[src/rtl/nibble_serial_adder.sv]


module nibble_serial_adder #(
    parameter int NIBBLES = 4
) (
    input  logic                   clk,
    input  logic                   rst_n,
    input  logic                   in_valid,
    output logic                   in_ready,
    input  logic [4*NIBBLES-1:0]   op_a,
    input  logic [4*NIBBLES-1:0]   op_b,
    input  logic                   cin,
`ifdef NIBBLE_SERIAL_ADDER_SUB_EN
    input  logic                   sub,
`endif
    output logic [3:0]             adder_a,
    output logic [3:0]             adder_b,
    output logic                   adder_ci,
    input  logic [3:0]             adder_s,
    input  logic                   adder_co,
    output logic                   out_valid,
    input  logic                   out_ready,
    output logic [4*NIBBLES-1:0]   sum,
    output logic                   cout
);
    localparam int W  = 4 * NIBBLES;
    localparam int CW = (NIBBLES > 1) ? $clog2(NIBBLES) : 1;
    localparam logic [CW-1:0] CNT_LAST = CW'(NIBBLES - 1);

    typedef enum logic [1:0] {
        IDLE = 2'd0,
        RUN  = 2'd1,
        DONE = 2'd2
    } state_t;

    state_t          state_q, state_d;
    logic [W-1:0]    a_sh_q, a_sh_d;
    logic [W-1:0]    b_sh_q, b_sh_d;
    logic [W-1:0]    sum_q, sum_d;
    logic            carry_q, carry_d;
    logic            cout_q, cout_d;
    logic [CW-1:0]   cnt_q, cnt_d;
    logic            in_ready_q, in_ready_d;
    logic            out_valid_q, out_valid_d;
    logic            sub_mode;
    logic [W+3:0]    sum_shift;

`ifdef NIBBLE_SERIAL_ADDER_SUB_EN
    assign sub_mode = sub;
`else
    assign sub_mode = 1'b0;
`endif

    // New nibble enters at the top so nibble 0 lands at sum[3:0] after the last step.
    assign sum_shift = {adder_s, sum_q};

    always_comb begin
        state_d     = state_q;
        a_sh_d      = a_sh_q;
        b_sh_d      = b_sh_q;
        sum_d       = sum_q;
        carry_d     = carry_q;
        cout_d      = cout_q;
        cnt_d       = cnt_q;
        in_ready_d  = in_ready_q;
        out_valid_d = out_valid_q;
        case (state_q)
            IDLE: begin
                if (in_valid) begin
                    a_sh_d     = op_a;
                    b_sh_d     = sub_mode ? ~op_b : op_b;
                    carry_d    = sub_mode ? 1'b1 : cin;
                    cnt_d      = '0;
                    sum_d      = '0;
                    state_d    = RUN;
                    in_ready_d = 1'b0;
                end
            end
            RUN: begin
                sum_d   = sum_shift[W+3:4];
                carry_d = adder_co;
                a_sh_d  = a_sh_q >> 4;
                b_sh_d  = b_sh_q >> 4;
                cnt_d   = cnt_q + CW'(1);
                if (cnt_q == CNT_LAST) begin
                    cout_d      = adder_co;
                    state_d     = DONE;
                    out_valid_d = 1'b1;
                end
            end
            DONE: begin
                if (out_ready) begin
                    state_d     = IDLE;
                    out_valid_d = 1'b0;
                    in_ready_d  = 1'b1;
                end
            end
            default: begin
                state_d     = IDLE;
                in_ready_d  = 1'b1;
                out_valid_d = 1'b0;
            end
        endcase
    end

    always_ff @(posedge clk) begin
        if (!rst_n) begin
            state_q     <= IDLE;
            a_sh_q      <= '0;
            b_sh_q      <= '0;
            sum_q       <= '0;
            carry_q     <= 1'b0;
            cout_q      <= 1'b0;
            cnt_q       <= '0;
            in_ready_q  <= 1'b1;
            out_valid_q <= 1'b0;
        end else begin
            state_q     <= state_d;
            a_sh_q      <= a_sh_d;
            b_sh_q      <= b_sh_d;
            sum_q       <= sum_d;
            carry_q     <= carry_d;
            cout_q      <= cout_d;
            cnt_q       <= cnt_d;
            in_ready_q  <= in_ready_d;
            out_valid_q <= out_valid_d;
        end
    end

    assign adder_a   = a_sh_q[3:0];
    assign adder_b   = b_sh_q[3:0];
    assign adder_ci  = carry_q;
    assign in_ready  = in_ready_q;
    assign out_valid = out_valid_q;
    assign sum       = sum_q;
    assign cout      = cout_q;
endmodule
[config.mk]
export PLATFORM = asap7
export DESIGN_NAME = nibble_serial_adder
export DESIGN_NICKNAME = d
export VERILOG_FILES = /design/src/rtl/nibble_serial_adder.sv
export SDC_FILE = /design/constraint.sdc
export NUM_CORES = 1
export LEC_CHECK = 0
export BUFFER_PORTS_ARGS = -buffer_cell BUFx2_ASAP7_75t_R
export CORE_MARGIN = 1.5
export CORE_UTILIZATION = 58
export CORNER = TC
export DETAILED_ROUTE_END_ITERATION = 8
export GPL_ROUTABILITY_DRIVEN = 0
export GPL_TIMING_DRIVEN = 0
export PLACE_DENSITY = 0.85
export SKIP_CTS_REPAIR_TIMING = 1
export SYNTH_ARGS = -nofsm -noshare
export SYNTH_HDL_FRONTEND = slang
export SYNTH_SLANG_ARGS = --single-unit
[constraint.sdc]
# times in ps, capacitances in fF
create_clock -name clk -period 401 [get_ports clk]
set_input_delay 40.1 -clock clk [delete_from_list [all_inputs] [get_ports clk]]
set_output_delay 40.1 -clock clk [all_outputs]
set_load 1 [all_outputs]
**After elaboration in Yosys (flattened, before gate mapping)**

Cells that the tools add are included.

- Flip-flop bits (word level): 56
- Bits of input ports: 42
- Output and inout port bits: 28

- Add/sub/neg operators: 1
- Equality and inequality tests: 6
- Mux-type cells: 20
- Bitwise gates (word level): 2
- Reductions and logical operators: 7

Operators by type and width:

| kind | count |
|---|---|
| case mux 16 bit (2 select lines) | 3 |
| 2-to-1 mux 16 bit | 3 |
| AND reduction 3 bit | 3 |
| 2-to-1 mux 2 bit | 4 |
| inequality test 2 bit, second input constant | 3 |
| case mux 1 bit (3 select lines) | 2 |
| case mux 2 bit (3 select lines) | 1 |
| 2-to-1 mux 1 bit | 5 |
| equality test 2 bit, second input constant | 2 |
| case mux 2 bit (2 select lines) | 1 |
| AND reduction 2 bit | 2 |
| adder 2 x 1 -> 2 bit, second input constant | 1 |
| equality test 2 x 1 -> 1 bit, second input constant | 1 |
| logical NOT 2 bit | 1 |
| NOT 1 bit | 2 |
| case mux 1 bit (2 select lines) | 1 |
| nonzero test 2 bit | 1 |

**Depth between registers and ports, before layout**

Gate-level depths: netlist (run 1).

- Depth after elaboration: 3
- Mapped depth: 6
- Depth with buffers taken out: 4

**Worst setup path before layout (run 1)**

OpenSTA, ideal clock, no wires.

- Path kind: flip-flop to flip-flop
- Start point: register state_q[0]
- End point: register cnt_q[1]
- Arrival: 192.3 ps
- Required time: 380.7 ps
- Setup slack: 188.4 ps
- Stages on the path, launching flop included: 7
- Path buffers: 2
- Period minus slack after synthesis: 212.6 ps
- Cells stage by stage: DFFHQNx1 INVx3 OA21x2 BUFx6f BUFx6f OA211x2 NOR2x2

- Cells in the longest elaborated chain, start to end: 3

Ends and longest elaborated chain:

| element | line | RTL |
|---|---|---|
| start, declared | 36 | `state_t state_q, state_d;` |
| start signal, assigned | 118 | `state_q <= state_d;` |
| equality test 2 x 1 -> 1 bit / logical NOT 2 bit (equally long branches) | 67 | `case (state_q)` |
| nonzero test 2 bit (no source line) / inequality test 2 bit (equally long branches) | - |  |
| AND reduction 2 bit (no source line) | - |  |
| end signal, assigned | 124 | `cnt_q <= cnt_d;` |
| end, declared | 42 | `logic [CW-1:0] cnt_q, cnt_d;` |

Several ways; a longest one is shown, not always the timed one.
A chain may end at the register's enable or synchronous reset.

**Worst setup path after layout (run 1)**

- Start point: register state_q[0]
- End point: register a_sh_q[8]

- Cells in the longest elaborated chain, start to end: 3

Ends and longest elaborated chain:

| element | line | RTL |
|---|---|---|
| equality test 2 x 1 -> 1 bit / logical NOT 2 bit (equally long branches) | 67 |  |
| nonzero test 2 bit (no source line) / inequality test 2 bit (equally long branches) | - |  |
| AND reduction 2 bit (no source line) | - |  |
| end signal, assigned | 119 | `a_sh_q <= a_sh_d;` |
| end, declared | 37 | `logic [W-1:0] a_sh_q, a_sh_d;` |

Several ways; a longest one is shown, not always the timed one.

==> flow_summary.yaml, run 1 <==
status:
  status: "finished, final reports clean"
global_routing:
  wire_length_of_the_first_global_routing_pass_um: 1220
  first_global_vias: 2587
  grt_max_degree: 17
  globalRouteTotalUtil: 0.0762
  globalRoute.totalOverflow: 0
clock_network:
  numCtsBuffers: 5
  ctsHtreeMaxLevel: 2
  insertion_delay_ps: 60
  clockBufferDepth: 2
  worst_setup_hold_path_clk_slew_ps: 51
  cts_tree: "built"
  cts_root_buffer: "BUFx2"
  cts_sinks: 56
setup_path:
  critPathBufInv: 2
  setup.worst_path.end_class: "flip-flop"
  gate_family_responsible_for_the_most_delay_along_the_worst_path: "flip-flops"
  cp.arrival_ps: 284
  worst_path_largest_cell_delay_ps: 81
  critical_path_peak_fanout: 10
  setup.worst_path.start_class: "flip-flop"
  path_cells: "INVx3, NAND2x1, BUFx2, AND2x2, OA211x2"
  worst-endpoint-required_ps: 448
  timing_worst_setup_path_type: "flip-flop to flip-flop"
  cp_slowest_cell: "DFFHQNx1"
power:
  total_power_uw: 324
  static_leakage_power_nw: 38.8
  p_per_area_nw_per_um2: 7070
  ir_drop_uv: 1720
detailed_routing:
  drt_iter0_markers: 81
  vias_per_cell: 6.47
  dr_wl_m4_um: 82
  count_of_antenna_violating_nets_left_after_detailed_routing: 0
  detailedRoute.firstPassIterationCount: 4
  num_vias: 2744
  post_drt_wl_per_cell_um: 1.80
  drc_errors: 0
  detail_route.wirelength_um: 764
  m2Wirelength_um: 289
  route.m3.wl_um: 353
sta:
  fmax_ghz: 4.21
  grt_setup_unrepaired: "no"
  finalMaxSlewViolations: 0
  finalCriticalPeriod_ps: 237
  hold_violations: 0
  totalNegativeSetupSlack_ps: 0
  report.final.setup_viol: 0
  slew_headroom: 0.731
  tightest_slew_ps: 86.2
  min_period_over_period: 0.592
  fin_worst_skew_ps: 7.69
synth:
  synth.net_count: 323
  yosys_register_bits: 56
  synthCells: 281
  synthDistinctLibCells: 23
  yosysWarnings: 1
  syn_area_per_cell_um2: 0.135
  netlist_area_um2: 37.8
  ys_seq_area_frac: 0.432
final_layout:
  final_area_um2: 45.8
  share_of_post_route_cells_with_drive_strength_above_1: 0.497
  syn2layout_area_growth_pct: 21.2
  finalNetCount: 407
  n_antenna_cell: 0
  fin_util: 0.728
  stdcell_count: 424
  most_common_cell_after_layout_fill_and_taps_aside: "BUFx2"
  mostFrequentLayoutCells: "BUFx2, DFFHQNx1, INVx1"
floorplan:
  initial_core_util: 0.600
  fp.dieH_um: 11.1
  io_pins: 70
  die_area_um2: 123
  placementRows: 29
  core-area_um2: 63.0
  floorplan.die.width_um: 11.1
job:
  count_of_maximum_capacitance_violations: 0
placed_design:
  hpwl_um: 582
  placed_cell_area_um2: 44.5
  place.detailed.instances: 408
  port-buffer-count: 69
min_path:
  worstHoldPathType: "input port to flip-flop"
## worst paths after layout
| kind | from | to | slack, ps | cells after the start |
|---|---|---|---|---|
| max | state_q[0]$_SDFFE_PN0P_ | a_sh_q[8]$_SDFFE_PN0P_ | 164 | 5 |
| min reg2reg | b_sh_q[4]$_SDFFE_PN0P_ | b_sh_q[4]$_SDFFE_PN0P_ | 60 | 1 |
| min | op_b[3] | b_sh_q[3]$_SDFFE_PN0P_ | 3 | 3 |
| max reg2reg | state_q[0]$_SDFFE_PN0P_ | a_sh_q[8]$_SDFFE_PN0P_ | 164 | 5 |
## tightest hold or removal path, stage by stage
cell      delay (ps)
BUFx2             16
NAND2x1           12
AOI221x1          14
## cells by family (layout without fill, tap and decap cells)
logic type	Yosys count	count (layout)	share of synthesized area
compound gates	85	85	0.286
simple gates	70	70	0.164
buf+inv	70	155	0.118
flops	56	56	0.432
## stage by stage
stage	hold WS, ps	setup WS (ps)
6_report	2.72	164
3_5_place_dp	60.5	174
3_3_place_gp	60.7	177
2_1_floorplan	53.3	188
4_1_cts	-0.0361	167
5_1_grt	-0.231	158
## routing by layer
layer  track usage  vias up  share of wire
M1               -     1117              -
M2           0.170     1411           0.38
M3           0.140      178           0.46
M4          0.0336       38           0.11
M5          0.0304        0          0.051
M6               0        0              0
M7               0        -              0
## power breakdown
part	leakage (nW)	total (mW)	internal, mW	switching (mW)
logic	25.4	0.0651	0.0350	0.0301
registers	12.5	0.181	0.175	0.00585
clock network	0.793	0.0778	0.0268	0.0510
total	38.8	0.324	0.237	0.0870
## flip-flops by register name, summed over array words and instances (netlist names), 2 cells and up
name and count:
a_sh_q 16, b_sh_q 16, cnt_q 2, state_q 2, sum 16
## cell usage after synthesis, drive strengths merged
| library cell | number | share of area |
|---|---|---|
| AO32 | 17 | 0.052 |
| AOI221 | 16 | 0.086 |
| AO21 | 11 | 0.025 |
| OR2 | 1 | 0.0023 |
| OAI21 | 2 | 0.0062 |
| DFFHQN | 56 | 0.43 |
| AOI21 | 1 | 0.0031 |
| NOR2 | 1 | 0.0039 |
| AND2 | 35 | 0.081 |
| OA21 | 19 | 0.051 |
| BUF | 29 | 0.070 |
| OA211 | 11 | 0.034 |
| AND3 | 2 | 0.0046 |
| INV | 41 | 0.048 |
| AO22 | 8 | 0.028 |
| NAND2 | 27 | 0.062 |
| OR3 | 3 | 0.0069 |
| OR4 | 1 | 0.0027 |
## layout make-up
class / instances / area (um2)
repair buffers: 77 / 5.61
plain buffers: 29 / 2.64
flip-flops and latches: 56 / 16.3
fillers: 337 / 17.2
inverters: 41 / 1.82
multi-input cells: 155 / 17.0
clock inverters: 1 / 0.0729
well taps: 58 / 1.69
clock buffers: 7 / 0.642
No activity file was read; power rests on OpenSTA's default activity.
==> run 2: changes to the inputs <==
- ABC_AREA: not set -> 1
- CORE_UTILIZATION: 58 -> 56
- PLACE_DENSITY: 0.85 -> 0.81
- clock period: 401 -> 250 ps (I/O delays scaled with it)
==> flow_summary.yaml, run 2 <==
detailed_routing:
  drt_iter0_markers: 62
  vias_per_cell: 5.78
  drc_errors: 0
  post_drt_wl_per_cell_um: 1.48
  route.m3.wl_um: 413
  count_of_antenna_violating_nets_left_after_detailed_routing: 0
  m2Wirelength_um: 318
  detailedRoute.firstPassIterationCount: 3
  detail_route.wirelength_um: 836
  num_vias: 3253
  dr_wl_m4_um: 64
final_layout:
  most_common_cell_after_layout_fill_and_taps_aside: "BUFx2"
  share_of_post_route_cells_with_drive_strength_above_1: 0.337
  syn2layout_area_growth_pct: 25.8
  mostFrequentLayoutCells: "BUFx2, AOI21x1, INVx1"
  fin_util: 0.730
  stdcell_count: 563
  finalNetCount: 540
  final_area_um2: 55.9
  n_antenna_cell: 0
  fillCellCount: 388
setup_path:
  cp.arrival_ps: 283
  setup.worst_path.end_class: "flip-flop"
  worst_path_largest_cell_delay_ps: 81
  cp_slowest_cell: "DFFHQNx1"
  gate_family_responsible_for_the_most_delay_along_the_worst_path: "buffers and inverters"
  timing_worst_setup_path_type: "flip-flop to flip-flop"
  r2r_setup_slack_ps: 11
  timing.critical_path.depth: 6
  library_cell_appearing_most_often_on_the_critical_path: "AOI21x1"
  critPathBufInv: 3
  setup.worst_path.start_class: "flip-flop"
  worst-endpoint-required_ps: 294
  timing.reg2reg.worst_path_depth: 6
  critical_path_peak_fanout: 10
  path_cells: "INVx2, BUFx3, AOI21x1, AOI21x1, BUFx2, AOI21x1"
synth:
  synthCells: 368
  post_synth_most_frequent_cells: "AOI21x1, INVx1, DFFHQNx1, NAND2x1, OAI21x1"
  synthDominantCellAreaShare: 0.368
  biggest_area_contributors_in_the_synthesized_netlist: "DFFHQNx1, AOI21x1, NAND2x1"
  synth.net_count: 410
  ys_seq_area_frac: 0.368
  synthDistinctLibCells: 20
  postSynth.topFlopCell: "DFFHQNx1"
  yosys_register_bits: 56
  yosys.area.top_type: "DFFHQNx1"
  synth-async-reset-ratio: 0
  post-synth-top-count-cell: "AOI21x1"
  syn_area_per_cell_um2: 0.121
  yosysWarnings: 1
  netlist_area_um2: 44.4
clock_network:
  cts_root_buffer: "BUFx2"
  numCtsBuffers: 5
  worst_setup_hold_path_clk_slew_ps: 48
  cts_tree: "built"
  insertion_delay_ps: 58
  ctsHtreeMaxLevel: 2
  cts_sinks: 56
  clockBufferDepth: 2
sta:
  report.final.setup_viol: 0
  totalNegativeSetupSlack_ps: 0
  fmax_ghz: 4.19
  finalCriticalPeriod_ps: 239
  min_period_over_period: 0.954
  hold_violations: 0
  tightest_slew_ps: 64.3
  postLayoutSetupSlackWorst_ps: 11.5
  finalMaxSlewViolations: 0
  slew_headroom: 0.799
  fin_hold_ws_ps: 1.36
  fin_worst_skew_ps: 5.84
  grt_setup_unrepaired: "no"
power:
  power.share.switching: 0.315
  total_power_uw: 558
  power_frac_clock: 0.207
  static_leakage_power_nw: 45.3
  p_per_area_nw_per_um2: 9980
  ir_drop_uv: 3920
  power_report.internal_total_uw: 382
  switchingPower_uw: 176
  seqPwrFrac: 0.517
  combPwrFrac: 0.276
global_routing:
  use_m2: 0.152
  first_global_vias: 3013
  wire_length_of_the_first_global_routing_pass_um: 1320
  grtUsagem4: 0.0317
  globalRoutem3Util: 0.143
  layer_with_the_highest_usage: "M2"
  globalRouteTotalUtil: 0.0717
  globalRoute.totalOverflow: 0
  grt_max_degree: 16
placed_design:
  placed_cell_area_um2: 51.3
  port-buffer-count: 69
  detailedPlace.worstSlack_ps: 33.8
  hpwl_um: 628
  place.detailed.instances: 501
floorplan:
  core-area_um2: 76.5
  io_pins: 70
  placementRows: 32
  fp.dieH_um: 11.9
  die_area_um2: 142
  initial_core_util: 0.581
  floorplan.die.width_um: 11.9
status:
  status: "finished, final reports clean"
min_path:
  worstHoldPathType: "input port to flip-flop"
  hold_depth: 4
job:
  count_of_maximum_capacitance_violations: 0
[run 2: cell families (layout without fill, tap and decap cells)]
group           Yosys count  in the layout  synth area share
compound gates          134            134             0.350
buf+inv                 116            247             0.156
flops                    56             56             0.368
simple gates             62             62             0.127
[run 2: tightest hold or removal path: stages]
cell,delay [ps]
BUFx2,15
BUFx2,18
NAND2x1,12
AOI21x1,10
[run 2: final cells by class]
class                           instances  area [um2]  share of cell area
Multi-Input combinational cell        196        21.2               0.379
Sequential cell                        56        16.3               0.292
Timing Repair Buffer                  123        8.97               0.160
Inverter                               85        3.82              0.0684
Buffer                                 31        3.09              0.0553
Tap cell                               64        1.87              0.0334
Clock buffer                            8       0.627              0.0112
[run 2: worst paths after layout]
check / start / to
worst min register to register: out_valid$_SDFFE_PN0P_ / out_valid$_SDFFE_PN0P_
worst min-delay path: op_a[13] / a_sh_q[13]$_SDFFE_PN0P_
worst max register to register: state_q[0]$_SDFFE_PN0P_ / adder_ci$_SDFFE_PN0P_
worst max-delay path: state_q[0]$_SDFFE_PN0P_ / adder_ci$_SDFFE_PN0P_
[run 2: power groups by stage]
stage                     Sequential [mW]  Combinational, mW  Clock (mW)
after floorplan                     0.300              0.111           0
after global placement              0.300              0.139           0
after detailed placement            0.301              0.141           0
after CTS                           0.289              0.141       0.117
after global routing                0.289              0.163       0.124
final                               0.288              0.154       0.115
[run 2: per-layer routing]
| layer | up-vias | part of all wire |
|---|---|---|
| M1 | 1385 | - |
| M2 | 1706 | 0.38 |
| M3 | 120 | 0.49 |
| M4 | 42 | 0.077 |
| M5 | 0 | 0.047 |
| M6 | 0 | 0 |
| M7 | - | 0 |
==> run 3: changes to the inputs <==
- CORE_UTILIZATION: 56 -> 57
- CTS_BUF_LIST: not set -> BUFx8_ASAP7_75t_R
- HOLD_SLACK_MARGIN: not set -> 12.0
- PLACE_DENSITY: 0.81 -> not set
- PLACE_DENSITY_LB_ADDON: not set -> 0.25
==> flow_summary.yaml, run 3 (synthesized netlist as in run 2, its figures left out) <==
status:
  status: "finished, final reports clean"
floorplan:
  die_area_um2: 140
  initial_core_util: 0.584
  core-area_um2: 76.0
  fp.dieH_um: 11.8
  floorplan.die.width_um: 11.8
  placementRows: 32
  io_pins: 70
job:
  count_of_maximum_capacitance_violations: 0
detailed_routing:
  route.m3.wl_um: 396
  dr_wl_m4_um: 64
  drc_errors: 0
  num_vias: 3093
  post_drt_wl_per_cell_um: 1.52
  detail_route.wirelength_um: 820
  count_of_antenna_violating_nets_left_after_detailed_routing: 0
  detailedRoute.firstPassIterationCount: 2
  drt_iter0_markers: 78
  vias_per_cell: 5.74
  m2Wirelength_um: 311
placed_design:
  placed_cell_area_um2: 51.3
  hpwl_um: 633
  place.detailed.instances: 501
  port-buffer-count: 69
  detailedPlace.worstSlack_ps: 31.2
setup_path:
  worst-endpoint-required_ps: 288
  library_cell_appearing_most_often_on_the_critical_path: "AOI21x1"
  setup.worst_path.start_class: "flip-flop"
  timing.critical_path.depth: 6
  path_cells: "INVx2, BUFx3, AOI21x1, AOI21x1, BUFx2, AOI21x1"
  cp_slowest_cell: "DFFHQNx1"
  critPathBufInv: 3
  cp.arrival_ps: 269
  critical_path_peak_fanout: 10
  gate_family_responsible_for_the_most_delay_along_the_worst_path: "buffers and inverters"
  setup.worst_path.end_class: "flip-flop"
  worst_path_largest_cell_delay_ps: 74
  timing_worst_setup_path_type: "flip-flop to flip-flop"
  timing.reg2reg.worst_path_depth: 6
power:
  static_leakage_power_nw: 44.6
  seqPwrFrac: 0.472
  ir_drop_uv: 4410
  p_per_area_nw_per_um2: 11200
  switchingPower_uw: 176
  power.share.switching: 0.286
  power_report.internal_total_uw: 440
  combPwrFrac: 0.241
  power_frac_clock: 0.288
global_routing:
  grt_max_degree: 16
  grtUsagem4: 0.0304
  globalRouteTotalUtil: 0.0733
  globalRoutem3Util: 0.149
  layer_with_the_highest_usage: "M2"
  wire_length_of_the_first_global_routing_pass_um: 1330
  first_global_vias: 2929
  use_m2: 0.153
  globalRoute.totalOverflow: 0
sta:
  fmax_ghz: 4.33
  tightest_slew_ps: 68.5
  postLayoutSetupSlackWorst_ps: 19.0
  hold_violations: 0
  fin_worst_skew_ps: 3.72
  fin_hold_ws_ps: 8.08
  totalNegativeSetupSlack_ps: 0
  slew_headroom: 0.786
  finalCriticalPeriod_ps: 231
  finalMaxSlewViolations: 0
  report.final.setup_viol: 0
  min_period_over_period: 0.924
  grt_setup_unrepaired: "no"
min_path:
  worstHoldPathType: "input port to flip-flop"
  hold_depth: 5
clock_network:
  ctsHtreeMaxLevel: 2
  clockBufferDepth: 2
  cts_tree: "built"
  numCtsBuffers: 5
  cts_sinks: 56
  cts_root_buffer: "BUFx8"
  insertion_delay_ps: 50
  worst_setup_hold_path_clk_slew_ps: 21
final_layout:
  finalNetCount: 517
  syn2layout_area_growth_pct: 23.4
  share_of_post_route_cells_with_drive_strength_above_1: 0.303
  n_antenna_cell: 0
  most_common_cell_after_layout_fill_and_taps_aside: "BUFx2"
  stdcell_count: 539
  final_area_um2: 54.8
  mostFrequentLayoutCells: "BUFx2, AOI21x1, INVx1"
[run 3: metrics by stage]
step            util  power (mW)
2_1_floorplan      -       0.412
6_report       0.721       0.615
3_5_place_dp   0.675       0.442
4_1_cts        0.691       0.611
5_1_grt        0.721       0.635
3_3_place_gp   0.675       0.440
[run 3: final timing paths]
kind | to | slack, ps | from
worst max register to register | adder_ci$_SDFFE_PN0P_ | 19 | state_q[0]$_SDFFE_PN0P_
worst min-delay path | a_sh_q[0]$_SDFFE_PN0P_ | 8 | op_a[0]
worst min register to register | out_valid$_SDFFE_PN0P_ | 53 | out_valid$_SDFFE_PN0P_
worst max-delay path | adder_ci$_SDFFE_PN0P_ | 19 | state_q[0]$_SDFFE_PN0P_
[run 3: tightest hold or removal path, stage by stage]
cell and delay, ps:
BUFx2 15, INVx1 7, AOI21x1 8, AOI21x1 9
AOI21x1 8
[run 3: layout make-up]
class / count / area [um2]
inverters: 85 / 3.82
repair buffers: 100 / 7.29
plain buffers: 31 / 3.09
clock buffers: 7 / 1.22
flip-flops and latches: 56 / 16.3
multi-input cells: 196 / 21.2
well taps: 64 / 1.87
fillers: 435 / 21.2
[run 3: routing by layer]
layer  part of all wire  vias to the layer above
M1                    -                     1338
M2                 0.38                     1593
M3                 0.48                      120
M4                0.078                       42
M5                0.059                        0
M6                    0                        0
M7                    0                        -
[run 3: power by group through the flow]
stage / clock network [mW] / registers, mW / logic [mW]
floorplan: 0 / 0.300 / 0.111
finish: 0.177 / 0.290 / 0.148
global placement: 0 / 0.301 / 0.139
detailed placement: 0 / 0.301 / 0.141
CTS: 0.179 / 0.291 / 0.141
global route: 0.187 / 0.291 / 0.157
